$ cat src/rtl/voice_scheduler.sv
// Polyphonic voice allocator: accepts note events, scans voices to pick a slot
// (retrigger > free > steal-oldest), drives per-voice increments and step/reset pulses.
module voice_scheduler #(
    parameter int unsigned NUM_VOICES = 8,
    parameter int unsigned SAMPLE_DIV = 2268,
    parameter int unsigned AGE_W      = 16
) (
    input  logic                     clk_in,
    input  logic                     rst_in,
    input  logic                     note_valid_in,
    output logic                     note_ready_out,
    input  logic                     note_on_in,
    input  logic [6:0]               note_num_in,
    input  logic [31:0]              phase_incr_in,
    output logic                     sample_tick_out,
    output logic [NUM_VOICES-1:0]    voice_step_out,
    output logic [NUM_VOICES-1:0]    voice_rst_out,
    output logic [NUM_VOICES-1:0]    voice_active_out,
    output logic [NUM_VOICES*32-1:0] voice_incr_out
);
    localparam int unsigned IDX_W = (NUM_VOICES > 1) ? $clog2(NUM_VOICES) : 1;
    localparam int unsigned DIV_W = $clog2(SAMPLE_DIV);
    localparam logic [DIV_W-1:0] DIV_LAST = DIV_W'(SAMPLE_DIV - 1);
    localparam logic [IDX_W-1:0] IDX_LAST = IDX_W'(NUM_VOICES - 1);

    typedef enum logic [1:0] {IDLE, SEARCH, COMMIT} state_t;
    state_t state, state_next;

    logic [DIV_W-1:0] div_cnt;
    logic [IDX_W-1:0] idx;
    logic [6:0]       note   [NUM_VOICES];
    logic [31:0]      incr   [NUM_VOICES];
    logic [AGE_W-1:0] age    [NUM_VOICES];

    logic             ev_on;
    logic [6:0]       ev_num;
    logic [31:0]      ev_incr;
    logic             match_found, free_found, old_found;
    logic [IDX_W-1:0] match_idx, free_idx, old_idx, target;
    logic [AGE_W-1:0] old_age;
    logic             transfer, do_assign, do_release;

    always_ff @(posedge clk_in or negedge rst_in) begin
        if (!rst_in) state <= IDLE;
        else         state <= state_next;
    end

    always_comb begin
        state_next = state;
        case (state)
            IDLE:    if (note_valid_in && note_ready_out) state_next = SEARCH;
            SEARCH:  if (idx == IDX_LAST) state_next = COMMIT;
            COMMIT:  state_next = IDLE;
            default: state_next = IDLE;
        endcase
    end

    always_comb begin
        transfer   = (state == IDLE) && note_valid_in && note_ready_out;
        target     = old_idx;
        if (match_found)     target = match_idx;
        else if (free_found) target = free_idx;
        do_assign  = (state == COMMIT) && ev_on;
        do_release = (state == COMMIT) && !ev_on && match_found;
    end

    assign sample_tick_out = (div_cnt == DIV_LAST);
    assign voice_step_out  = voice_active_out & {NUM_VOICES{sample_tick_out}};

    always_comb begin
        voice_incr_out = '0;
        for (int unsigned i = 0; i < NUM_VOICES; i++)
            voice_incr_out[32*i +: 32] = incr[i];
    end

    always_ff @(posedge clk_in or negedge rst_in) begin
        if (!rst_in) begin
            div_cnt          <= '0;
            idx              <= '0;
            note_ready_out   <= 1'b1;
            voice_rst_out    <= '0;
            voice_active_out <= '0;
            ev_on            <= 1'b0;
            ev_num           <= '0;
            ev_incr          <= '0;
            match_found      <= 1'b0;
            free_found       <= 1'b0;
            old_found        <= 1'b0;
            match_idx        <= '0;
            free_idx         <= '0;
            old_idx          <= '0;
            old_age          <= '0;
            for (int unsigned i = 0; i < NUM_VOICES; i++) begin
                note[i] <= '0;
                incr[i] <= '0;
                age[i]  <= '0;
            end
        end else begin
            div_cnt       <= sample_tick_out ? '0 : div_cnt + DIV_W'(1);
            voice_rst_out <= '0;

            if (transfer) begin
                ev_on          <= note_on_in;
                ev_num         <= note_num_in;
                ev_incr        <= phase_incr_in;
                idx            <= '0;
                match_found    <= 1'b0;
                free_found     <= 1'b0;
                old_found      <= 1'b0;
                note_ready_out <= 1'b0;
            end

            // One voice per cycle; ages may tick mid-scan, the value seen at scan time is used.
            if (state == SEARCH) begin
                idx <= idx + IDX_W'(1);
                if (voice_active_out[idx] && note[idx] == ev_num && !match_found) begin
                    match_found <= 1'b1;
                    match_idx   <= idx;
                end
                if (!voice_active_out[idx] && !free_found) begin
                    free_found <= 1'b1;
                    free_idx   <= idx;
                end
                if (voice_active_out[idx] && (!old_found || age[idx] > old_age)) begin
                    old_found <= 1'b1;
                    old_idx   <= idx;
                    old_age   <= age[idx];
                end
            end

            if (state == COMMIT) note_ready_out <= 1'b1;

            for (int unsigned i = 0; i < NUM_VOICES; i++) begin
                if (do_assign && target == IDX_W'(i)) begin
                    note[i]             <= ev_num;
                    incr[i]             <= ev_incr;
                    age[i]              <= '0;
                    voice_active_out[i] <= 1'b1;
                    voice_rst_out[i]    <= 1'b1;
                end else begin
                    if (sample_tick_out && voice_active_out[i] && age[i] != '1)
                        age[i] <= age[i] + AGE_W'(1);
                    if (do_release && match_idx == IDX_W'(i))
                        voice_active_out[i] <= 1'b0;
                end
            end
        end
    end
endmodule
$ cat config.mk
export PLATFORM = ihp-sg13g2
export DESIGN_NAME = voice_scheduler
export DESIGN_NICKNAME = d
export VERILOG_FILES = /design/src/rtl/voice_scheduler.sv
export SDC_FILE = /design/constraint.sdc
export NUM_CORES = 1
export LEC_CHECK = 0
export BUFFER_PORTS_ARGS = -buffer_cell sg13g2_buf_1
export CELL_PAD_IN_SITES_DETAIL_PLACEMENT = 0
export CELL_PAD_IN_SITES_GLOBAL_PLACEMENT = 1
export CORE_ASPECT_RATIO = 2
export CORE_MARGIN = 20
export CORE_UTILIZATION = 53
export CTS_CLUSTER_SIZE = 5
export DETAILED_ROUTE_END_ITERATION = 12
export GPL_TIMING_DRIVEN = 0
export PLACE_DENSITY_LB_ADDON = 0.05
export SLEW_MARGIN = 20
export SYNTH_ARGS = -nofsm -noshare
export SYNTH_HDL_FRONTEND = slang
export SYNTH_SLANG_ARGS = --single-unit
$ cat constraint.sdc
create_clock -name clk_in -period 2.9 [get_ports clk_in]
set_input_delay 0.29 -clock clk_in [delete_from_list [all_inputs] [get_ports clk_in]]
set_output_delay 0.29 -clock clk_in [all_outputs]
set_load 0.02 [all_outputs]
==> results of run 1 <==
through the flow:
stage,power [uW],setup WS (ps),instance area (um^2)
after floorplan,13900,1120,44600
after global placement,15200,-10320,46900
after detailed placement,15100,-204,48400
after CTS,24100,12.1,54300
after global routing,24700,8.65,54300
final,24100,127,54300
final cells by class:
cell class	count	area, um^2	share of cell area, %
Buffer	221	2110	3.89
Clock buffer	130	5880	10.8
Inverter	32	174	0.321
Multi-Input combinational cell	1106	15700	29.0
Sequential cell	542	26600	48.9
Timing Repair Buffer	532	3870	7.12
state kept, by name (all words and copies together), names as in the netlist, 2 cells and up:
register / count
age: 128
div_cnt: 12
ev_incr: 32
ev_num: 7
free_idx: 3
idx: 3
match_idx: 3
note: 56
old_age: 16
old_idx: 3
state: 2
voice_active_out: 8
voice_incr_out: 256
voice_rst_out: 8
logic make-up (layout without fill, tap and decap cells):
logic type	count (synthesis)	count (layout)	synth area share (%)
multiplexers	458	458	20.3
AO/OA/AOI/OAI	55	55	1.23
flip-flops	542	542	59.6
XOR/XNOR	149	149	4.85
AND/OR/NAND/NOR	444	444	8.89
buffers and inverters	253	915	5.13
cell usage in the layout, fill, tap and decap left out, types with 5 or more instances in the layout:
cell,instances
nor4_2,5
buf_8,7
mux4_1,38
mux2_1,420
buf_4,12
nand4_1,30
or3_1,6
xnor2_1,74
a21o_1,5
xor2_1,75
nor3_1,12
buf_16,135
and3_1,25
nand2b_1,17
a21oi_1,17
nand3_1,46
nor2b_1,15
buf_1,674
dfrbpq_1,542
buf_2,55
and2_1,29
nand2_1,57
o21ai_1,25
inv_1,32
nor2_1,173
and4_1,14
path summary, 6_finish.rpt:
kind                                        from                 end  slack (ps)
worst max-delay path                      idx[1]          old_idx[1]         130
worst min-delay path            phase_incr_in[9]          ev_incr[9]         140
worst max register to register            idx[1]          old_idx[1]         130
worst min register to register       div_cnt[10]         div_cnt[10]         300
max in group asynchronous                 rst_in  voice_incr_out[95]        1250
min in group asynchronous                 rst_in          old_age[5]         580
repair_timing:
action                     CTS  global route
setup endpoints to repair   20            18
gates resized for setup      1             2
pin swaps                    0             0
gates cloned                 0             0
layer usage:
layer	track usage, %	up-vias	share of wire [%]
Metal1	-	8275	-
Metal5	0	-	0.067
Metal2	33.7	8358	57
Metal3	16.7	359	39
Metal4	0.580	4	3.6
power groups by stage:
stage,sequential (uW),clock (uW),combinational [uW]
after CTS,11500,9120,3500
final,11500,9100,3490
after global routing,11600,9410,3720
after detailed placement,11600,0,3490
after global placement,12000,0,3190
after floorplan,11700,0,2160
critical path: cells and delay by family, from the launching register on:
kind	cells	cell delay, ps
compound gates	2	120
buf+inv	10	1690
flops	1	180
mux	3	560
simple gates	1	100
==> summary.txt, run 1 <==
Yosys
  • Dominant cell type by area after synthesis: dfrbpq_1
  • Top-area cell type share of the netlist area: 59.6%
  • Synthesized instance count: 1,901
  • Register area share after synthesis: 59.6%
  • Unique masters post-synth: 36
  • Yosys reg bits: 542
  • Synth top area cells: dfrbpq_1, mux2_1, mux4_1
  • Synth cell count leaders: dfrbpq_1, mux2_1, nor2_1
  • Ys Warns: 1
  • Synth Flop Type: dfrbpq_1
  • Synth Net Count: 1,944
  • Most common cell in the netlist: dfrbpq_1
  • Mapped cell area: 44,600 um^2
  • Mean post-synth cell area: 23.5 um^2

Worst setup path
  • Cell mode on critical path: buf_1
  • Startpoint types: flop
  • Worst Path Required: 3120 ps
  • Worst endpoint data arrival time: 2990 ps
  • Crit-path cells: buf_8, buf_16, buf_2, buf_8, buf_1, buf_1, buf_2, mux4_1, mux2_1, nand2b_1, a21oi_1, o21ai_1, buf_4, buf_16, buf_1, mux2_1
  • CP Max Fanout: 8
  • Slowest stage cell on the critical path: buf_2
  • Slowest Stage Delay on Critical Path: 240 ps
  • Crit end category: flop
  • Worst R2R Path Depth: 16
  • Setup CP Type: reg -> reg

Cells and area
  • Share of layout cells above drive strength 1: 8.54%
  • N_diodes: 0
  • Layout area overhead: 21.9%
  • Post-layout util: 65.7%
  • FILL cells: 3,736
  • Fin nets: 2,604
  • Final cell count without fillers: 2,563

Global route
  • Largest net degree at the start of global routing: 17
  • First-pass GRT wire length: 149 mm
  • GR Overflow Total: 0
  • GRT Util Overall: 12.3%
  • Initial antenna violation count: 1
  • Number of global-route vias before repair: 17.9k

Run status
  • Failing checks: fanout limit
  • Outcome: finished, violations left

Floorplanning
  • Die Y: 450 um
  • CORE AREA: 82,700 um^2
  • Die area: 110,000 um^2
  • Die W: 245 um
  • Starting Density: 53.9%
  • Cell row count: 107
  • Tap cells: 0
  • Ports: 325

Pwr
  • Switching Share: 19.5%
  • Clock Power Share: 37.7%
  • Combinational share of power: 14.5%
  • Pwr Density: 444 nW/um^2
  • Worst IR drop on VDD: 0.00591 V
  • Psw: 4690 uW
  • Share of power burned in registers: 47.8%
  • Int Power: 19,400 uW
  • Leak: 2.19 uW

Timing
  • Min Tclk post-route: 2770 ps
  • Fmax: 361 MHz
  • Worst-margin pin slew: 492 ps
  • RSZ-0062 raised after global routing: no
  • Fin Setup TNS: 0 ps
  • Hold slack: 138 ps
  • Max-slew violations: 0
  • Final Hold Viols: 0
  • Final Cycle Share: 95.6%
  • Max-fanout violation count: 1
  • Slew headroom: 80.4%
  • Final Setup Violations: 0
  • Final Skew: 12.8 ps

Detailed routing
  • Antenna viol nets, final: 0
  • DRC Markers: 0
  • DR WL Metal3: 40.5 mm
  • Metal2 wire length: 59.3 mm
  • Iter 0 DRT Violations: 1,004
  • Metal4 wire length: 3.76 mm
  • Post-DR vias/cell: 6.63
  • DRT Pass-1 Iters: 4
  • Avg WL per Cell: 40.4 um
  • WL final: 104 mm
  • Vias after detailed routing: 17.0k

Flow run
  • Max-cap violations: 0

Clock network
  • TritonCTS clock tree: done
  • CTS HTree Levels: 4
  • Sink Count: 542
  • Hold buffers post-CTS: 0
  • Worst-Skew Late Latency: 340 ps
  • CTS max path bufs: 3
  • CTS buffer count: 126
  • CTS root buf: buf_16
  • CTS clk-pin slew, worst paths: 20 ps
  • Post-CTS setup buffer count: 0

Placed design
  • Port Buffers: 324
  • GP Congestion: 0.579
  • Inst Count DP: 2,433
  • Hpwl dp: 81.4 mm

Hold path
  • Worst Hold Depth: 2
  • Worst min path class: in -> reg
Note: power is estimated with default switching activity, not from simulation.
==> run 2: changes to the inputs <==
--- a/config.mk
+++ b/config.mk
@@ -6,7 +6,7 @@
 export NUM_CORES = 1
 export LEC_CHECK = 0
 export BUFFER_PORTS_ARGS = -buffer_cell sg13g2_buf_1
-export CELL_PAD_IN_SITES_DETAIL_PLACEMENT = 0
+export CELL_PAD_IN_SITES_DETAIL_PLACEMENT = 1
 export CELL_PAD_IN_SITES_GLOBAL_PLACEMENT = 1
 export CORE_ASPECT_RATIO = 2
 export CORE_MARGIN = 20
==> run 2 against run 1 <==
Compared with the run above:
- highest routed layer unchanged
- critical path type unchanged
- worst hold slack better by 1.1 ps
- largest power group unchanged
- sequential share of layout area about the same
- wire length up 7.8%
- utilization about the same
- the run still ends with fanout limit unresolved
- clock power up 0.4%
==> summary.txt, run 2 (synthesized netlist as in run 1, its figures left out) <==
Timing
  • Max-slew violations: 0
  • Slew headroom: 80.6%
  • Max-fanout violation count: 1
  • RSZ-0062 raised after global routing: no
  • Final Cycle Share: 93.7%
  • Final Hold Viols: 0
  • Final Setup Violations: 0
  • Min Tclk post-route: 2720 ps
  • Fmax: 368 MHz
  • Hold slack: 140 ps
  • Worst-margin pin slew: 486 ps
  • Final Skew: 10.4 ps

Clock network
  • Sink Count: 542
  • Hold buffers post-CTS: 0
  • CTS buffer count: 126
  • CTS clk-pin slew, worst paths: 20 ps
  • Post-CTS setup buffer count: 0
  • TritonCTS clock tree: done
  • CTS root buf: buf_16
  • Worst-Skew Late Latency: 340 ps
  • CTS HTree Levels: 4
  • CTS max path bufs: 3

Floorplanning
  • Cell row count: 107
  • Die Y: 450 um
  • Tap cells: 0
  • Die area: 110,000 um^2
  • CORE AREA: 82,700 um^2
  • Starting Density: 53.9%
  • Ports: 325
  • Die W: 245 um

Placed design
  • Port Buffers: 324
  • Inst Count DP: 2,433
  • GP Congestion: 0.579
  • Hpwl dp: 85.8 mm

Global route
  • GRT busiest layer: Metal2
  • Number of global-route vias before repair: 18.5k
  • Metal4 Track Usage GR: 1.26%
  • Largest net degree at the start of global routing: 17
  • First-pass GRT wire length: 161 mm
  • GR Overflow Total: 0
  • GR Layer Usage Metal3: 17.3%
  • Initial antenna violation count: 1
  • Metal2 usage: 36.6%
  • GRT Util Overall: 13.2%

Pwr
  • Clock Power Share: 37.7%
  • Leak: 1.96 uW
  • Combinational share of power: 14.7%
  • Psw: 4810 uW
  • Share of power burned in registers: 47.6%
  • Switching Share: 19.9%
  • Pwr Density: 446 nW/um^2
  • Int Power: 19,400 uW
  • Worst IR drop on VDD: 0.00524 V
  • Total power: 24,200 uW

Cells and area
  • Commonest non-fill, non-tap cell in the layout: buf_1
  • Final cell count without fillers: 2,563
  • FILL cells: 4,530
  • Share of layout cells above drive strength 1: 8.62%
  • Fin nets: 2,604
  • Post-layout util: 65.7%
  • Most frequent cells in the layout: buf_1, dfrbpq_1, mux2_1
  • Largest register FFs: 256
  • Layout area overhead: 21.9%
  • N_diodes: 0

Detailed routing
  • DRC Markers: 0
  • Iter 0 DRT Violations: 1,061
  • WL final: 112 mm
  • DRT Pass-1 Iters: 5
  • Avg WL per Cell: 43.6 um
  • Post-DR vias/cell: 6.81
  • Vias after detailed routing: 17.5k
  • Antenna viol nets, final: 0

Worst setup path
  • CP Max Fanout: 8
  • Worst Path Required: 3120 ps
  • Setup CP Type: reg -> reg
  • Crit end category: flop
  • Startpoint types: flop
  • Worst endpoint data arrival time: 2930 ps

Flow run
  • Max-cap violations: 0

Hold path
  • Worst min path class: in -> reg

Run status
  • Outcome: finished, violations left
  • Failing checks: fanout limit
==> run 2: cell count changes in the layout (fill, tap and decap cells not counted) <==
cell   before  now
buf_2      55   57
buf_1     674  672
==> run 2: final cells by class <==
class / instances / area, um^2 / area share [%]
Inverter: 32 / 174 / 0.321
Clock buffer: 130 / 5880 / 10.8
Sequential cell: 542 / 26600 / 48.9
Buffer: 221 / 2110 / 3.89
Multi-Input combinational cell: 1106 / 15700 / 29.0
Timing Repair Buffer: 532 / 3870 / 7.12
==> run 2: worst paths after layout <==
path / startpoint / endpoint / slack [ps] / cells past startpoint
worst max-delay path: idx[1] / match_idx[2] / 180 / 13
worst min-delay path: phase_incr_in[17] / ev_incr[17] / 140 / 2
worst max register to register: idx[1] / match_idx[2] / 180 / 13
worst min register to register: div_cnt[10] / div_cnt[10] / 300 / 1
max in group asynchronous: rst_in / voice_incr_out[95] / 1290 / 7
min in group asynchronous: rst_in / old_age[6] / 550 / 3
==> run 2: critical path: stages, from the launching register on <==
cell      delay, ps
dfrbpq_1        190
buf_8            90
buf_16           70
buf_2           240
buf_8           150
buf_2           160
buf_1           200
buf_2           240
mux4_1          220
mux2_1          140
xnor2_1         100
nand4_1         260
nor4_2          320
mux2_1          230
==> run 2: power by group through the flow <==
stage | clock, uW | combinational, uW | sequential (uW)
final | 9140 | 3560 | 11500
after global routing | 9440 | 3780 | 11600
after floorplan | 0 | 2160 | 11700
after CTS | 9140 | 3560 | 11500
after detailed placement | 0 | 3530 | 11600
after global placement | 0 | 3190 | 12000
==> run 2: repair_timing <==
| item | CTS | global route |
|---|---|---|
| pin swaps | 0 | 0 |
| endpoints found under the hold margin | 0 | 0 |
| resized for setup | 2 | 3 |
| setup endpoints to repair | 20 | 14 |
==> run 2: through the flow <==
step	TNS (ps)	setup slack [ps]	area (um^2)
2_1_floorplan	0	1120	44600
3_3_place_gp	-5336720	-10320	46900
3_5_place_dp	-3460	-217	48400
4_1_cts	0	84.6	54300
5_1_grt	0	39.1	54300
6_report	0	183	54300
==> run 2: per-layer routing <==
| layer | wire (um) | vias up | share of wire (%) |
|---|---|---|---|
| Metal1 | - | 8292 | - |
| Metal5 | 4 | - | 0.0036 |
| Metal4 | 5020 | 2 | 4.5 |
| Metal3 | 42200 | 396 | 38 |
| Metal2 | 64500 | 8767 | 58 |
==> run 3: changes to the inputs <==
--- a/config.mk
+++ b/config.mk
@@ -10,10 +10,12 @@
 export CELL_PAD_IN_SITES_GLOBAL_PLACEMENT = 1
 export CORE_ASPECT_RATIO = 2
 export CORE_MARGIN = 20
-export CORE_UTILIZATION = 53
+export CORE_UTILIZATION = 54
+export CTS_BUF_LIST = sg13g2_buf_4
 export CTS_CLUSTER_SIZE = 5
 export DETAILED_ROUTE_END_ITERATION = 12
 export GPL_TIMING_DRIVEN = 0
+export HOLD_SLACK_MARGIN = 0.02
 export PLACE_DENSITY_LB_ADDON = 0.05
 export SLEW_MARGIN = 20
 export SYNTH_ARGS = -nofsm -noshare
==> run 3 against run 2 <==
Compared with the run above:
- the flow still finishes with violations (fanout limit)
- critical path type unchanged
- wire length is 2.0% lower
- via count is 0.28% higher
- sequential share of layout area is 3.2 points higher
- global-route usage is 0.073 points lower
- utilization is 2.8 points lower
==> summary.txt, run 3 (synthesized netlist as in run 1, its figures left out) <==
Timing
  • Final Hold Viols: 0
  • Final Skew: 22.8 ps
  • RSZ-0062 raised after global routing: no
  • Final WS setup: 108 ps
  • Fmax: 358 MHz
  • Worst-margin pin slew: 500 ps
  • Slew headroom: 80.0%
  • Min Tclk post-route: 2790 ps
  • Max-fanout violation count: 1
  • Max-slew violations: 0
  • Final Cycle Share: 96.3%
  • Final Setup Violations: 0
  • Hold slack: 296 ps

Global route
  • Largest net degree at the start of global routing: 17
  • Initial antenna violation count: 3
  • Number of global-route vias before repair: 18.6k
  • First-pass GRT wire length: 157 mm
  • GRT Util Overall: 13.1%
  • GR Overflow Total: 0

Clock network
  • Post-CTS setup buffer count: 0
  • CTS clk-pin slew, worst paths: 40 ps
  • CTS HTree Levels: 4
  • TritonCTS clock tree: done
  • CTS buffer count: 126
  • CTS max path bufs: 3
  • Worst-Skew Late Latency: 490 ps
  • Sink Count: 542
  • CTS root buf: buf_4

Run status
  • Outcome: finished, violations left
  • Failing checks: fanout limit

Placed design
  • DP Worst Slack: -243 ps
  • Hpwl dp: 85.4 mm
  • Port Buffers: 324
  • GP Congestion: 0.582

Worst setup path
  • Setup CP Type: reg -> reg
  • Crit-path cells: buf_8, buf_16, buf_2, buf_8, buf_1, buf_1, buf_2, mux4_1, mux2_1, xnor2_1, nand4_1, nor4_2, mux2_1
  • Startpoint types: flop
  • Slowest Stage Delay on Critical Path: 330 ps
  • Worst endpoint data arrival time: 3160 ps
  • Slowest stage cell on the critical path: nor4_2
  • CP Max Fanout: 8
  • Crit end category: flop
  • Worst Path Required: 3270 ps

Detailed routing
  • Antenna viol nets, final: 0
  • WL final: 110 mm
  • Avg WL per Cell: 42.0 um
  • DRC Markers: 0
  • Iter 0 DRT Violations: 1,207
  • DR WL Metal3: 41.9 mm
  • Max layer used: Metal5
  • Post-DR vias/cell: 6.72
  • Metal4 wire length: 4.83 mm
  • DRT Pass-1 Iters: 5
  • Metal2 wire length: 62.7 mm
  • Vias after detailed routing: 17.5k

Pwr
  • Combinational share of power: 19.4%
  • Share of power burned in registers: 62.0%
  • Psw: 3960 uW
  • Total power: 18,500 uW
  • Leak: 1.96 uW
  • Clock Power Share: 18.7%
  • Int Power: 14,600 uW
  • Worst IR drop on VDD: 0.00606 V
  • Pwr Density: 363 nW/um^2
  • Switching Share: 21.4%

Cells and area
  • Most frequent cells in the layout: buf_1, dfrbpq_1, mux2_1
  • Area of the multi-input gates: 15,700 um^2
  • Share of layout cells above drive strength 1: 8.48%
  • FILL cells: 4,644
  • Commonest non-fill, non-tap cell in the layout: buf_1
  • Fin nets: 2,645
  • Register area: 26,600 um^2
  • Layout area overhead: 14.4%
  • Largest register FFs: 256
  • N_diodes: 0

Floorplanning
  • Ports: 325
  • Die area: 109,000 um^2
  • CORE AREA: 81,200 um^2
  • Die W: 243 um
  • Cell row count: 106
  • Tap cells: 0
  • Starting Density: 54.9%
  • Die Y: 446 um

Hold path
  • Worst min path class: reg -> reg

Flow run
  • Max-cap violations: 0
[run 3: changes by cell type in the layout (fill, tap and decap cells not counted)]
cell	delta
buf_16	-129
inv_1	+1
inv_2	+1
buf_4	+129
dlygate4sd3_1	+41
buf_8	-1
[run 3: metal layers]
metal	track usage [%]	vias to the layer above
Metal2	36.2	8721
Metal1	-	8353
Metal4	0.668	4
Metal5	0	-
Metal3	17.6	428
[run 3: worst paths after layout]
check,startpoint,to,slack (ps),cells past startpoint
min,div_cnt[5],div_cnt[5],300,1
min in group asynchronous,rst_in,note[49],390,3
max reg2reg,idx[1],match_idx[0],110,13
min reg2reg,div_cnt[5],div_cnt[5],300,1
max in group asynchronous,rst_in,voice_incr_out[196],1670,6
max,idx[1],match_idx[0],110,13
[run 3: critical path, delay by kind of cell (launching register included)]
kind	cells	cell delay, ps
AND/OR/NAND/NOR	2	570
flip-flops	1	200
buffers and inverters	7	1250
multiplexers	3	560
XOR/XNOR	1	100
[run 3: through the flow]
step                      cell area, um^2  instances  TNS [ps]  utilization, %
after floorplan                     44600       1901         0               -
after global placement              46900       2225  -5323590            57.8
after detailed placement            48400       2433     -4120            59.7
after CTS                           51000       2603         0            62.8
after global routing                51000       2605         0            62.8
final                               51000       2605         0            62.8
[run 3: cell type report]
cell class | count | share of cell area (%)
flip-flops and latches | 542 | 52.1
plain buffers | 221 | 4.14
repair buffers | 573 | 8.90
clock inverters | 2 | 0.0249
multi-input cells | 1106 | 30.9
inverters | 32 | 0.341
clock buffers | 129 | 3.67
[run 3: timing repair]
action | CTS | global route
endpoints found under the hold margin | 39 | 2
setup endpoints to repair | 20 | 15
hold buffers | 39 | 2
gates resized for setup | 2 | 3
[run 3: power groups by stage]
stage	sequential [uW]	combinational (uW)	clock, uW
2_1_floorplan	11700	2160	0
3_3_place_gp	12000	3200	0
3_5_place_dp	11600	3540	0
4_1_cts	11500	3580	3430
5_1_grt	11500	3800	3760
6_report	11500	3580	3450
